==> src/rtl/keypad_scan_pkg.sv <==
// Shared definitions for the 4x4 keypad scanner.
//   ROWS/COLS     : matrix geometry
//   KEY_*         : one-hot key codes as decoded by onehot2binary (bit = row*4 + col)
//   scan_state_t  : column scan states
//   popcount16    : number of set bits in a 16-bit frame
package keypad_scan_pkg;

    localparam int unsigned ROWS = 4;
    localparam int unsigned COLS = 4;

    localparam logic [15:0] KEY_NONE  = 16'h0000;
    localparam logic [15:0] KEY_ENTER = 16'h0001;
    localparam logic [15:0] KEY_0     = 16'h0008;
    localparam logic [15:0] KEY_CLR   = 16'h0100;
    localparam logic [15:0] KEY_BACK  = 16'h1000;

    typedef enum logic [1:0] {
        COL0 = 2'd0,
        COL1 = 2'd1,
        COL2 = 2'd2,
        COL3 = 2'd3
    } scan_state_t;

    function automatic logic [4:0] popcount16(input logic [15:0] v);
        logic [4:0] n;
        n = '0;
        for (int unsigned i = 0; i < 16; i++) begin
            n = n + {4'b0000, v[i]};
        end
        return n;
    endfunction

endpackage

==> src/rtl/keypad_scan_debounce.sv <==
// Frame debouncer for the keypad scanner.
//   i_clk, i_rst_n : clock, asynchronous active-low reset
//   i_frame_done   : 1-cycle pulse, i_frame holds a complete raw frame
//   i_frame        : raw pressed-key snapshot (bit = row*4 + col)
//   o_onehot       : committed key, 0 when none or more than one key pressed
//   o_key_valid    : 1-cycle pulse when o_onehot changes to a new nonzero value
module keypad_debounce
    import keypad_scan_pkg::*;
#(
    parameter int unsigned DEB_FRAMES = 5
) (
    input  logic        i_clk,
    input  logic        i_rst_n,
    input  logic        i_frame_done,
    input  logic [15:0] i_frame,
    output logic [15:0] o_onehot,
    output logic        o_key_valid
);

    localparam int unsigned     CW      = $clog2(DEB_FRAMES + 1);
    localparam logic [CW-1:0]   DEB_MAX = CW'(DEB_FRAMES);

    logic [15:0]   r_last_frame;
    logic [CW-1:0] r_stable_cnt;
    logic          r_check;
    logic [15:0]   r_onehot;
    logic          r_key_valid;

    logic [4:0]    w_pop;
    logic          w_commit;
    logic [15:0]   w_commit_val;

    // Commit is evaluated the cycle after a frame, once the counter has absorbed it.
    always_comb begin
        w_pop        = popcount16(r_last_frame);
        w_commit     = r_check && (r_stable_cnt == DEB_MAX);
        w_commit_val = (w_pop == 5'd1) ? r_last_frame : KEY_NONE;
    end

    always_ff @(posedge i_clk or negedge i_rst_n) begin
        if (!i_rst_n) begin
            r_last_frame <= '0;
            r_stable_cnt <= '0;
            r_check      <= 1'b0;
            r_onehot     <= '0;
            r_key_valid  <= 1'b0;
        end else begin
            r_check     <= i_frame_done;
            r_key_valid <= 1'b0;
            if (i_frame_done) begin
                if (i_frame == r_last_frame) begin
                    if (r_stable_cnt != DEB_MAX) begin
                        r_stable_cnt <= r_stable_cnt + CW'(1);
                    end
                end else begin
                    r_last_frame <= i_frame;
                    r_stable_cnt <= CW'(1);
                end
            end
            if (w_commit) begin
                r_onehot    <= w_commit_val;
                r_key_valid <= (w_commit_val != KEY_NONE) && (w_commit_val != r_onehot);
            end
        end
    end

    assign o_onehot    = r_onehot;
    assign o_key_valid = r_key_valid;

endmodule

==> src/rtl/keypad_scan.sv <==
// 4x4 matrix keypad scanner: drives one column low at a time, samples the
// synchronised pulled-up rows at the end of each column dwell, assembles a
// 16-bit frame and hands it to the debouncer.
//   clk, rst_n : clock, asynchronous active-low reset
//   row_in     : keypad rows (asynchronous, 0 = closed on driven column)
//   col_out    : keypad columns, exactly one low
//   onehot     : debounced key (bit = row*4 + col), 0 = none/invalid
//   key_valid  : 1-cycle pulse on a new nonzero onehot
module keypad_scan
    import keypad_scan_pkg::*;
#(
    parameter int unsigned CLK_HZ     = 50_000_000,
    parameter int unsigned SCAN_HZ    = 1_000,
    parameter int unsigned DEB_FRAMES = 5
) (
    input  logic        clk,
    input  logic        rst_n,
    input  logic [3:0]  row_in,
    output logic [3:0]  col_out,
    output logic [15:0] onehot,
    output logic        key_valid
);

    localparam int unsigned   TICK_DIV  = CLK_HZ / SCAN_HZ;
    localparam int unsigned   TW        = $clog2(TICK_DIV);
    localparam logic [TW-1:0] TICK_LAST = TW'(TICK_DIV - 1);

    logic [3:0]    r_sync1;
    logic [3:0]    r_sync2;
    logic [TW-1:0] r_tick_cnt;
    scan_state_t   r_state;
    scan_state_t   w_state_next;
    logic [15:0]   r_raw;
    logic          r_frame_done;

    logic          w_tick;
    logic [3:0]    w_pressed;
    logic [3:0]    w_col_n;

    always_ff @(posedge clk or negedge rst_n) begin
        if (!rst_n) begin
            r_sync1 <= '1;
            r_sync2 <= '1;
        end else begin
            r_sync1 <= row_in;
            r_sync2 <= r_sync1;
        end
    end

    assign w_pressed = ~r_sync2;
    assign w_tick    = (r_tick_cnt == TICK_LAST);

    always_ff @(posedge clk or negedge rst_n) begin
        if (!rst_n) begin
            r_tick_cnt <= '0;
        end else if (w_tick) begin
            r_tick_cnt <= '0;
        end else begin
            r_tick_cnt <= r_tick_cnt + TW'(1);
        end
    end

    always_ff @(posedge clk or negedge rst_n) begin
        if (!rst_n) begin
            r_state <= COL0;
        end else begin
            r_state <= w_state_next;
        end
    end

    // Column drive is decoded from the state register, so the next column goes
    // low on the same edge that samples the current one.
    always_comb begin
        w_state_next = r_state;
        w_col_n      = 4'b1110;
        unique case (r_state)
            COL0: begin
                w_col_n = 4'b1110;
                if (w_tick) w_state_next = COL1;
            end
            COL1: begin
                w_col_n = 4'b1101;
                if (w_tick) w_state_next = COL2;
            end
            COL2: begin
                w_col_n = 4'b1011;
                if (w_tick) w_state_next = COL3;
            end
            COL3: begin
                w_col_n = 4'b0111;
                if (w_tick) w_state_next = COL0;
            end
            default: begin
                w_col_n      = 4'b1110;
                w_state_next = COL0;
            end
        endcase
    end

    assign col_out = w_col_n;

    // Bit index row*4 + col is the concatenation {row, col}.
    always_ff @(posedge clk or negedge rst_n) begin
        if (!rst_n) begin
            r_raw        <= '0;
            r_frame_done <= 1'b0;
        end else begin
            r_frame_done <= w_tick && (r_state == COL3);
            if (w_tick) begin
                for (int unsigned r = 0; r < ROWS; r++) begin
                    r_raw[{r[1:0], r_state}] <= w_pressed[r];
                end
            end
        end
    end

    keypad_debounce #(
        .DEB_FRAMES(DEB_FRAMES)
    ) u_debounce (
        .i_clk        (clk),
        .i_rst_n      (rst_n),
        .i_frame_done (r_frame_done),
        .i_frame      (r_raw),
        .o_onehot     (onehot),
        .o_key_valid  (key_valid)
    );

endmodule

==> config.mk <==
export PLATFORM = asap7
export DESIGN_NAME = keypad_scan
export DESIGN_NICKNAME = d
export VERILOG_FILES = /design/src/rtl/keypad_scan_pkg.sv /design/src/rtl/keypad_scan_debounce.sv /design/src/rtl/keypad_scan.sv
export SDC_FILE = /design/constraint.sdc
export NUM_CORES = 1
export LEC_CHECK = 0
export BUFFER_PORTS_ARGS = -buffer_cell BUFx4_ASAP7_75t_R
export CAP_MARGIN = 5
export CORE_ASPECT_RATIO = 1.25
export CORE_UTILIZATION = 45
export CORNER = BC
export DETAILED_ROUTE_END_ITERATION = 7
export GPL_ROUTABILITY_DRIVEN = 0
export PLACE_DENSITY_LB_ADDON = 0.05
export SYNTH_ARGS = -nofsm -noshare
export SYNTH_HDL_FRONTEND = slang
export SYNTH_HIERARCHICAL = 1
export SYNTH_MINIMUM_KEEP_SIZE = 0
export SYNTH_SLANG_ARGS = --single-unit
==> constraint.sdc <==
# times in ps, capacitances in fF
create_clock -name clk -period 1160 [get_ports clk]
set_input_delay 174 -clock clk [delete_from_list [all_inputs] [get_ports clk]]
set_output_delay 174 -clock clk [all_outputs]
set_load 5 [all_outputs]
==> impl_metrics.toml, run 1 <==
[outcome]
run_status = "completed"

[synth]
synth_area_sq_um = 66.1
synth.yosys.seq_area_share_pct = 45.8
ys.warnings.count = 33
syn_avg_cell_area_sq_um = 0.150
instance_count_of_the_mapped_netlist = 440
ys_async_sr_fraction_pct = 100
yosys_register_bits = 80
yosysUniqueCellTypes = 39
synth_top_flop_cell = "DFFASRHQNx1"

[drt]
antenna_violating_nets_post_route = 0
firstDrtPassIters = 3
postRouteWirelength_mm = 1.14
via_count = 4102
route.detailed.wl_per_inst_um = 1.80
drc_errors = 0
routed_via_density = 6.48
drt-initial-drc-count = 61

[pwr]
worst_vdd_drop_mv = 0.681
cellLeakagePower_nw = 37.0
cellInternalPower_mw = 0.0947
power.share.switching_pct = 30.0
comb_power_share_pct = 4.1
power.net_switching_mw = 0.0406
seqPwrFrac_pct = 44.5
share_clk_of_total_power_pct = 51.4
pwr_density_cell_nw_per_um2 = 1810

[grt]
grt_pass1_wl_mm = 1.86
first_global_vias = 3843
grt_max_degree = 81
groute.usage.overall_pct = 7.21
grt_remaining_overflow = 0

[critical_path]
worst-setup-path-type = "reg2reg"
worstPathArrival_ps = 566
reg2reg_depth = 14
timing.critical_path.mode_cell = "FAx1"
r2r_start = "u_debounce/r_last_frame[5]"
crit-reg2reg-capture = "u_debounce/o_key_valid"
critPathTopFamily = "adder cells"
timing.critical_path.cells = "FAx1 -> INVx1 -> FAx1 -> INVx1 -> FAx1 -> INVx1 -> FAx1 -> XNOR2x1 -> AND2x2 -> OAI21x1 -> OR4x1 -> OA211x2 -> OR5x1 -> OA21x2"
crit_fanout = 18
critical_path_buf_inv_count = 3
max_stage_delay_ps = 67
ff2ff_setup_slack_ps = 639
timing.critical_path.slowest_stage_cell = "DFFASRHQNx1"
crit_path_end_kind = "flop"
critPathLaunchType = "flop"
required_ps = 1205

[place]
place_worst_setup_slack_ps = 643
detailedPlacementHpwl_um = 854
io_buffers = 26

[clock_network]
cts_setup_buffers = 0
tritoncts.num_buffers = 9
tritoncts_clock_tree = "built"
clkLatencyLatePin_ps = 47
htree_levels = 3
clk_pin_slew_ps = 18
post_cts_resized = 0
number_of_buffers_on_the_longest_clock_path = 2
numClockSinks = 80
cts-hold-fix-buffers = 0
clock-root-buffer = "BUFx4"

[sta]
final.setup_skew_ps = 3.21
finalMaxSlewViolations = 0
final_hold_viol_count = 0
timing.final.setup_violations = 0
fmax_mhz = 1920
timing.max_slew.rel_slack_pct = 22.8
grt_setup_unrepaired = "false"
layout_setup_ws_ps = 639
timing.final.crit_period_ps = 521
fin_tns_setup_ps = 0
tightestPinTransition_ps = 247
timing.final.crit_share_pct = 44.9

[min_path]
min_delay_worst_endpoint = "r_sync2[2]"
hold_class = "reg2reg"
worst_hold_startpoint = "r_sync1[2]"
min_delay_path_depth = 1

[floorplan]
floorplan.die.width_um = 12.8
core_area_sq_um = 143
die_area_sq_um = 200
floorplan.initialDensity_pct = 46.3
pin_count = 27
num_rows = 49
chipHeight_um = 15.6

[flow_run]
cap_viol_max_count = 0

[final_layout]
drive_gt1_share_pct = 23.7
synthesis_to_layout_area_growth_pct = 12.9
fillerInstances = 774
multi_input_gate_area_sq_um = 30.2
ff_latch_area_sq_um = 30.3
mostFrequentLayoutCells = "DFFASRHQNx1 (80), TIEHIx1 (80), INVx1 (76)"
antenna_cells_inserted = 0
nNetsFinal = 545
[state kept, by name (all words and copies together) (netlist names)]
| signal | cells |
|---|---|
| r_sync2 | 4 |
| u_debounce/r_stable_cnt | 3 |
| u_debounce/o_key_valid | 1 |
| r_frame_done | 1 |
| r_sync1 | 4 |
| r_tick_cnt | 16 |
| u_debounce/r_check | 1 |
| r_raw | 16 |
| r_state | 2 |
| u_debounce/o_onehot | 16 |
| u_debounce/r_last_frame | 16 |
[worst max-delay path by stage]
| stage | slack (ps) | endpoint | cells past startpoint | start |
|---|---|---|---|---|
| 2_1_floorplan | 700 | u_debounce/o_key_valid | 15 | u_debounce/r_last_frame[3] |
| 3_3_place_gp | 650 | u_debounce/o_key_valid | 14 | u_debounce/r_last_frame[5] |
| 3_5_place_dp | 643 | u_debounce/o_key_valid | 14 | u_debounce/r_last_frame[5] |
| 4_1_cts | 642 | u_debounce/o_key_valid | 14 | u_debounce/r_last_frame[5] |
| 5_1_grt | 623 | u_debounce/o_key_valid | 14 | u_debounce/r_last_frame[5] |
| 6_report | 639 | u_debounce/o_key_valid | 14 | u_debounce/r_last_frame[5] |
[routing by layer]
layer  wire length (um)  GRT usage [%]  vias up  part of all wire, %
M1                    -              -     1550                    -
M2                  400           14.1     2403                   35
M3                  663           16.7      124                   58
M4                   54           1.86       25                  4.7
M5                   22           2.02        0                  1.9
M6                    0              0        0                    0
M7                    0              0        -                    0
[power groups by stage]
stage,combinational (mW),clock [mW],sequential (mW)
6_report,0.00561,0.0695,0.0602
5_1_grt,0.00605,0.0735,0.0601
4_1_cts,0.00554,0.0707,0.0602
3_5_place_dp,0.00555,0,0.0620
3_3_place_gp,0.00554,0,0.0620
2_1_floorplan,0.00275,0,0.0620
[synthesized netlist by cell type (6+ instances only)]
cell type,number,area (sq um)
NOR2x1,10,0.875
OR4x1,20,2.04
OR3x1,10,0.875
AO21x1,8,0.700
NAND2x1,26,2.27
DFFASRHQNx1,80,30.3
AND3x1,6,0.525
AO22x1,10,1.31
OAI22x1,7,1.02
OAI21x1,6,0.700
BUFx2,14,1.02
AND2x2,9,0.787
XNOR2x2,9,1.44
AOI21x1,22,2.57
FAx1,8,1.63
AND4x1,25,2.55
INVx1,76,3.32
XOR2x2,28,4.49
OA21x2,23,2.35
[per-stage QoR]
| step | total power [mW] | hold WS, ps | instances | utilization, % | instance area [sq um] |
|---|---|---|---|---|---|
| floorplan | 0.0647 | 30.8 | 518 | - | 69.6 |
| global placement | 0.0675 | 31.0 | 618 | 51.1 | 73.0 |
| detailed placement | 0.0676 | 31.2 | 618 | 51.1 | 73.0 |
| CTS | 0.136 | 30.3 | 633 | 52.3 | 74.7 |
| global route | 0.140 | 31.4 | 633 | 52.3 | 74.7 |
| finish | 0.135 | 30.3 | 633 | 52.3 | 74.7 |
[final cells by class]
class | instances | area share [%]
inverters | 77 | 4.55
multi-input cells | 257 | 40.5
repair buffers | 26 | 3.55
tie cells | 80 | 4.68
well taps | 98 | 3.83
flip-flops and latches | 80 | 40.6
clock buffers | 13 | 2.11
clock inverters | 2 | 0.195
[logic make-up after synthesis]
group,after synthesis,share of synthesized area [%]
xor+xnor,38,9.24
buf+inv,101,8.31
simple gates,127,19.4
other cells,2,0.132
flops,80,45.8
compound gates,82,14.2
fa+ha+maj,10,2.87
(Power assumes the default switching activity.)
==> inputs of run 2 (changes only) <==
- clock period: 1160 -> 450 ps (I/O delays scaled with it)
==> run 2 against run 1 <==
Net effect: via count fell by 1.6%; maximum frequency up 19%; global-route usage hardly changed; hold slack worse by 9.2 ps; routed wire length shrank 2.7%; setup slack worse by 630 ps; power is 140% higher; combinational power rose to 2.5 times the previous value; first-iteration DRC count stayed put; final area increased by 2.0%; sequential power grew to 2.6 times the previous value; largest cell class unchanged.
==> impl_metrics.toml, run 2 (synthesized netlist as in run 1, its figures left out) <==
[drt]
via_count = 4035
drc_errors = 0
firstDrtPassIters = 4
drt-initial-drc-count = 61
route.detailed.wl_per_inst_um = 1.70
routed_via_density = 6.17
postRouteWirelength_mm = 1.11
antenna_violating_nets_post_route = 0

[min_path]
hold_class = "in2reg"

[sta]
timing.final.crit_share_pct = 97.3
fmax_mhz = 2280
final.setup_skew_ps = 3.60
final_hold_viol_count = 0
timing.max_slew.rel_slack_pct = 43.9
timing.final.crit_period_ps = 438
layout_setup_ws_ps = 12.0
timing.final.setup_violations = 0
finalMaxSlewViolations = 0
fin_tns_setup_ps = 0
tightestPinTransition_ps = 180

[outcome]
run_status = "completed"

[grt]
grt_pass1_wl_mm = 1.86
grt_remaining_overflow = 0
grt-busiest-layer = "M3"
grt_max_degree = 81
gr_m3_demand_resource_pct = 16.4
groute.usage.overall_pct = 7.16
first_global_vias = 3897
grt_util_m2_pct = 14.4
grt.m4_usage_pct = 1.74

[clock_network]
post_cts_resized = 0
clkLatencyLatePin_ps = 48
clk_pin_slew_ps = 19
cts_setup_buffers = 0
clock-root-buffer = "BUFx4"
htree_levels = 3
cts-hold-fix-buffers = 0
tritoncts_clock_tree = "built"
tritoncts.num_buffers = 9
numClockSinks = 80
number_of_buffers_on_the_longest_clock_path = 2

[floorplan]
pin_count = 27
chipHeight_um = 15.6
die_area_sq_um = 200
core_area_sq_um = 143
num_rows = 49
floorplan.die.width_um = 12.8
floorplan.initialDensity_pct = 46.3

[critical_path]
timing.critical_path.mode_cell = "FAx1"
worstPathArrival_ps = 484
worst-setup-path-type = "reg2reg"
crit_path_end_kind = "flop"
required_ps = 496
crit_fanout = 7
timing.critical_path.slowest_stage_cell = "DFFASRHQNx1"
max_stage_delay_ps = 51
critPathTopFamily = "adder cells"
critical_path_buf_inv_count = 5
critPathLaunchType = "flop"
timing.critical_path.cells = "FAx1 -> INVx1 -> FAx1 -> INVx1 -> FAx1 -> INVx1 -> FAx1 -> BUFx3 -> XNOR2x2 -> AND2x2 -> OAI21x1 -> BUFx3 -> OR3x4 -> AO22x1 -> OR5x1 -> OA21x2"

[final_layout]
final_core_area_utilization_pct = 53.3
antenna_cells_inserted = 0
fillerInstances = 775
mostFrequentLayoutCells = "DFFASRHQNx1 (80), TIEHIx1 (80), INVx1 (75)"
synthesis_to_layout_area_growth_pct = 15.2
post-route-cell-area_sq_um = 76.2
nNetsFinal = 566
drive_gt1_share_pct = 27.0
fin_cells = 654

[place]
detailed_place.area_sq_um = 74.5
dp_cells = 636
place_worst_setup_slack_ps = 1.79
io_buffers = 26
detailedPlacementHpwl_um = 860

[pwr]
worst_vdd_drop_mv = 1.78
cellLeakagePower_nw = 39.7
pwr_density_cell_nw_per_um2 = 4240

[flow_run]
cap_viol_max_count = 0
[run 2: per-layer routing]
layer	part of all wire, %	routed length, um
M7	0	0
M6	0	0
M5	1.6	18
M4	4.9	54
M3	58	642
M2	35	394
[run 2: cell type report]
cell class	instances	area, sq um	share of cell area (%)
Tap cell	98	2.86	3.75
Inverter	77	3.41	4.48
Multi-Input combinational cell	257	30.2	39.7
Sequential cell	80	30.3	39.8
Tie cell	80	3.50	4.59
Clock inverter	5	0.408	0.536
Clock buffer	10	0.991	1.30
Timing Repair Buffer	47	4.49	5.89
[run 2: path summary, 6_finish.rpt]
| kind | startpoint | end | slack (ps) | cells past startpoint |
|---|---|---|---|---|
| worst min register to register | r_sync1[0] | r_sync2[0] | 30 | 1 |
| min in group asynchronous | rst_n | u_debounce/o_onehot[14] | 35 | 1 |
| max in group asynchronous | rst_n | r_sync1[2] | 340 | 1 |
| worst min-delay path | row_in[0] | r_sync1[0] | 21 | 1 |
| worst max register to register | u_debounce/r_last_frame[2] | u_debounce/o_key_valid | 12 | 16 |
| worst max-delay path | u_debounce/r_last_frame[2] | u_debounce/o_key_valid | 12 | 16 |
[run 2: through the flow]
step	hold slack (ps)	total power [mW]
CTS	19.8	0.325
global placement	31.1	0.174
detailed placement	31.4	0.174
floorplan	30.8	0.167
finish	21.1	0.323
global route	17.5	0.335
[run 2: where the power goes]
group / leakage [nW] / internal (mW) / total [mW] / switching [mW]
Combinational: 30.5 / 0.00156 / 0.0142 / 0.0126
Sequential: 8.20 / 0.155 / 0.155 / 0.000392
Clock: 1.02 / 0.0573 / 0.154 / 0.0968
==> inputs of run 3 (changes only) <==
- CORE_UTILIZATION: 45 -> 25
==> run 3 against run 2 <==
Net effect: non-clock buffer count is 4 higher; clock skew down 0.33 ps; global-route usage down 2.0 points; register-to-register slack got worse by 4 ps; largest cell class unchanged.
==> impl_metrics.toml, run 3 (synthesized netlist as in run 1, its figures left out) <==
[sta]
finalMaxSlewViolations = 0
final.setup_skew_ps = 3.28
tightestPinTransition_ps = 193
final_hold_viol_count = 0
timing.final.crit_share_pct = 98.2
timing.final.crit_period_ps = 442
fin_tns_setup_ps = 0
post_route_worst_hold_slack_ps = 21.0
timing.max_slew.rel_slack_pct = 39.8
timing.final.setup_violations = 0
fmax_mhz = 2260
grt_setup_unrepaired = "true"
layout_setup_ws_ps = 8.28

[floorplan]
die_area_sq_um = 334
chipHeight_um = 20.2
floorplan.initialDensity_pct = 25.3
num_rows = 67
floorplan.die.width_um = 16.5
core_area_sq_um = 262
pin_count = 27

[critical_path]
crit_path_end_kind = "flop"
required_ps = 497
ff2ff_setup_slack_ps = 8
reg2reg_depth = 16
timing.critical_path.slowest_stage_cell = "DFFASRHQNx1"
timing.critical_path.mode_cell = "FAx1"
r2r_start = "u_debounce/r_last_frame[2]"
critPathLaunchType = "flop"
crit_fanout = 4
worstPathArrival_ps = 488
crit-reg2reg-capture = "u_debounce/o_key_valid"
worstSetupEndpoint = "u_debounce/o_key_valid"
max_stage_delay_ps = 51
timing.critical_path.cells = "FAx1 -> INVx1 -> FAx1 -> INVx1 -> FAx1 -> INVx1 -> FAx1 -> BUFx3 -> XNOR2x2 -> AND2x4 -> OAI21x1 -> BUFx3 -> OR4x1 -> OA211x2 -> OR5x1 -> OA21x2"
worst-setup-path-type = "reg2reg"
worstSetupStartpoint = "u_debounce/r_last_frame[2]"

[min_path]
hold_class = "in2reg"

[drt]
postRouteWirelength_mm = 1.37
drt-initial-drc-count = 90
via_count = 4142
firstDrtPassIters = 2
antenna_violating_nets_post_route = 0
drc_errors = 0
routed_via_density = 5.97
route.detailed.wl_per_inst_um = 1.97

[pwr]
cellLeakagePower_nw = 41.4
worst_vdd_drop_mv = 1.51
comb_power_share_pct = 4.2
pwr_density_cell_nw_per_um2 = 4430
seqPwrFrac_pct = 44.8
power.net_switching_mw = 0.109
share_clk_of_total_power_pct = 51.0
cellInternalPower_mw = 0.237
power.share.switching_pct = 31.5

[grt]
gr_m3_demand_resource_pct = 11.8
grt_remaining_overflow = 0
grt_max_degree = 81
groute.usage.overall_pct = 5.14
grt-busiest-layer = "M3"
grt_util_m2_pct = 9.84
grt.m4_usage_pct = 1.10
grt_pass1_wl_mm = 2.12
first_global_vias = 3950

[final_layout]
mostFrequentLayoutCells = "DFFASRHQNx1 (80), TIEHIx1 (80), INVx1 (75)"
multi_input_gate_area_sq_um = 30.3
fillerInstances = 1237
ff_latch_area_sq_um = 30.3
antenna_cells_inserted = 0
nNetsFinal = 570
drive_gt1_share_pct = 27.7
synthesis_to_layout_area_growth_pct = 18.1

[place]
detailedPlacementHpwl_mm = 1.03
place_worst_setup_slack_ps = 7.52
io_buffers = 26

[clock_network]
clock-root-buffer = "BUFx4"
cts-hold-fix-buffers = 0
number_of_buffers_on_the_longest_clock_path = 2
tritoncts_clock_tree = "built"
numClockSinks = 80
htree_levels = 3
clkLatencyLatePin_ps = 49
clk_pin_slew_ps = 18
tritoncts.num_buffers = 9

[flow_run]
cap_viol_max_count = 0

[outcome]
run_status = "completed"
run 3: worst min path at each step:
stage,startpoint,end,depth (start not counted),slack [ps]
3_3_place_gp,r_sync1[3],r_sync2[3],1,31
4_1_cts,row_in[1],r_sync1[1],1,18
6_report,row_in[1],r_sync1[1],1,21
5_1_grt,row_in[1],r_sync1[1],1,15
2_1_floorplan,r_sync1[0],r_sync2[0],1,31
3_5_place_dp,r_sync1[1],r_sync2[1],1,31
run 3: layout make-up:
| cell class | count | share of cell area, % |
|---|---|---|
| clock buffers | 13 | 1.89 |
| clock inverters | 2 | 0.205 |
| inverters | 77 | 4.37 |
| multi-input cells | 257 | 38.8 |
| flip-flops and latches | 80 | 38.8 |
| well taps | 134 | 5.00 |
| tie cells | 80 | 4.48 |
| repair buffers | 51 | 6.46 |
run 3: routing by layer:
metal	wire length, um	up-vias
M4	41	24
M2	511	2412
M6	0	0
M3	777	103
M1	-	1603
M5	37	0
M7	0	-
run 3: timing repair:
| action | CTS | global route |
|---|---|---|
| endpoints found under the setup margin | 0 | 1 |
| endpoints found under the hold margin | 0 | 0 |
| setup buffers | 0 | 7 |
| resized for setup | 0 | 7 |
run 3: power by group through the flow:
| stage | sequential (mW) | clock [mW] | combinational, mW |
|---|---|---|---|
| floorplan | 0.160 | 0 | 0.00704 |
| CTS | 0.155 | 0.182 | 0.0148 |
| global route | 0.155 | 0.190 | 0.0161 |
| finish | 0.155 | 0.176 | 0.0146 |
| global placement | 0.160 | 0 | 0.0147 |
| detailed placement | 0.160 | 0 | 0.0148 |
run 3: stage by stage:
stage,area (sq um),std cells,util (%),power (mW)
2_1_floorplan,69.6,518,-,0.167
3_3_place_gp,75.6,672,28.9,0.175
3_5_place_dp,75.6,672,28.9,0.175
4_1_cts,77.2,687,29.5,0.352
5_1_grt,78.1,694,29.8,0.361
6_report,78.1,694,29.8,0.346
run 3: worst max-delay path, delay by kind of cell (launching register included):
family | cells | cell delay [ps]
compound gates | 3 | 55
fa+ha+maj | 4 | 155
simple gates | 3 | 75
flops | 1 | 51
xor+xnor | 1 | 21
buf+inv | 5 | 82
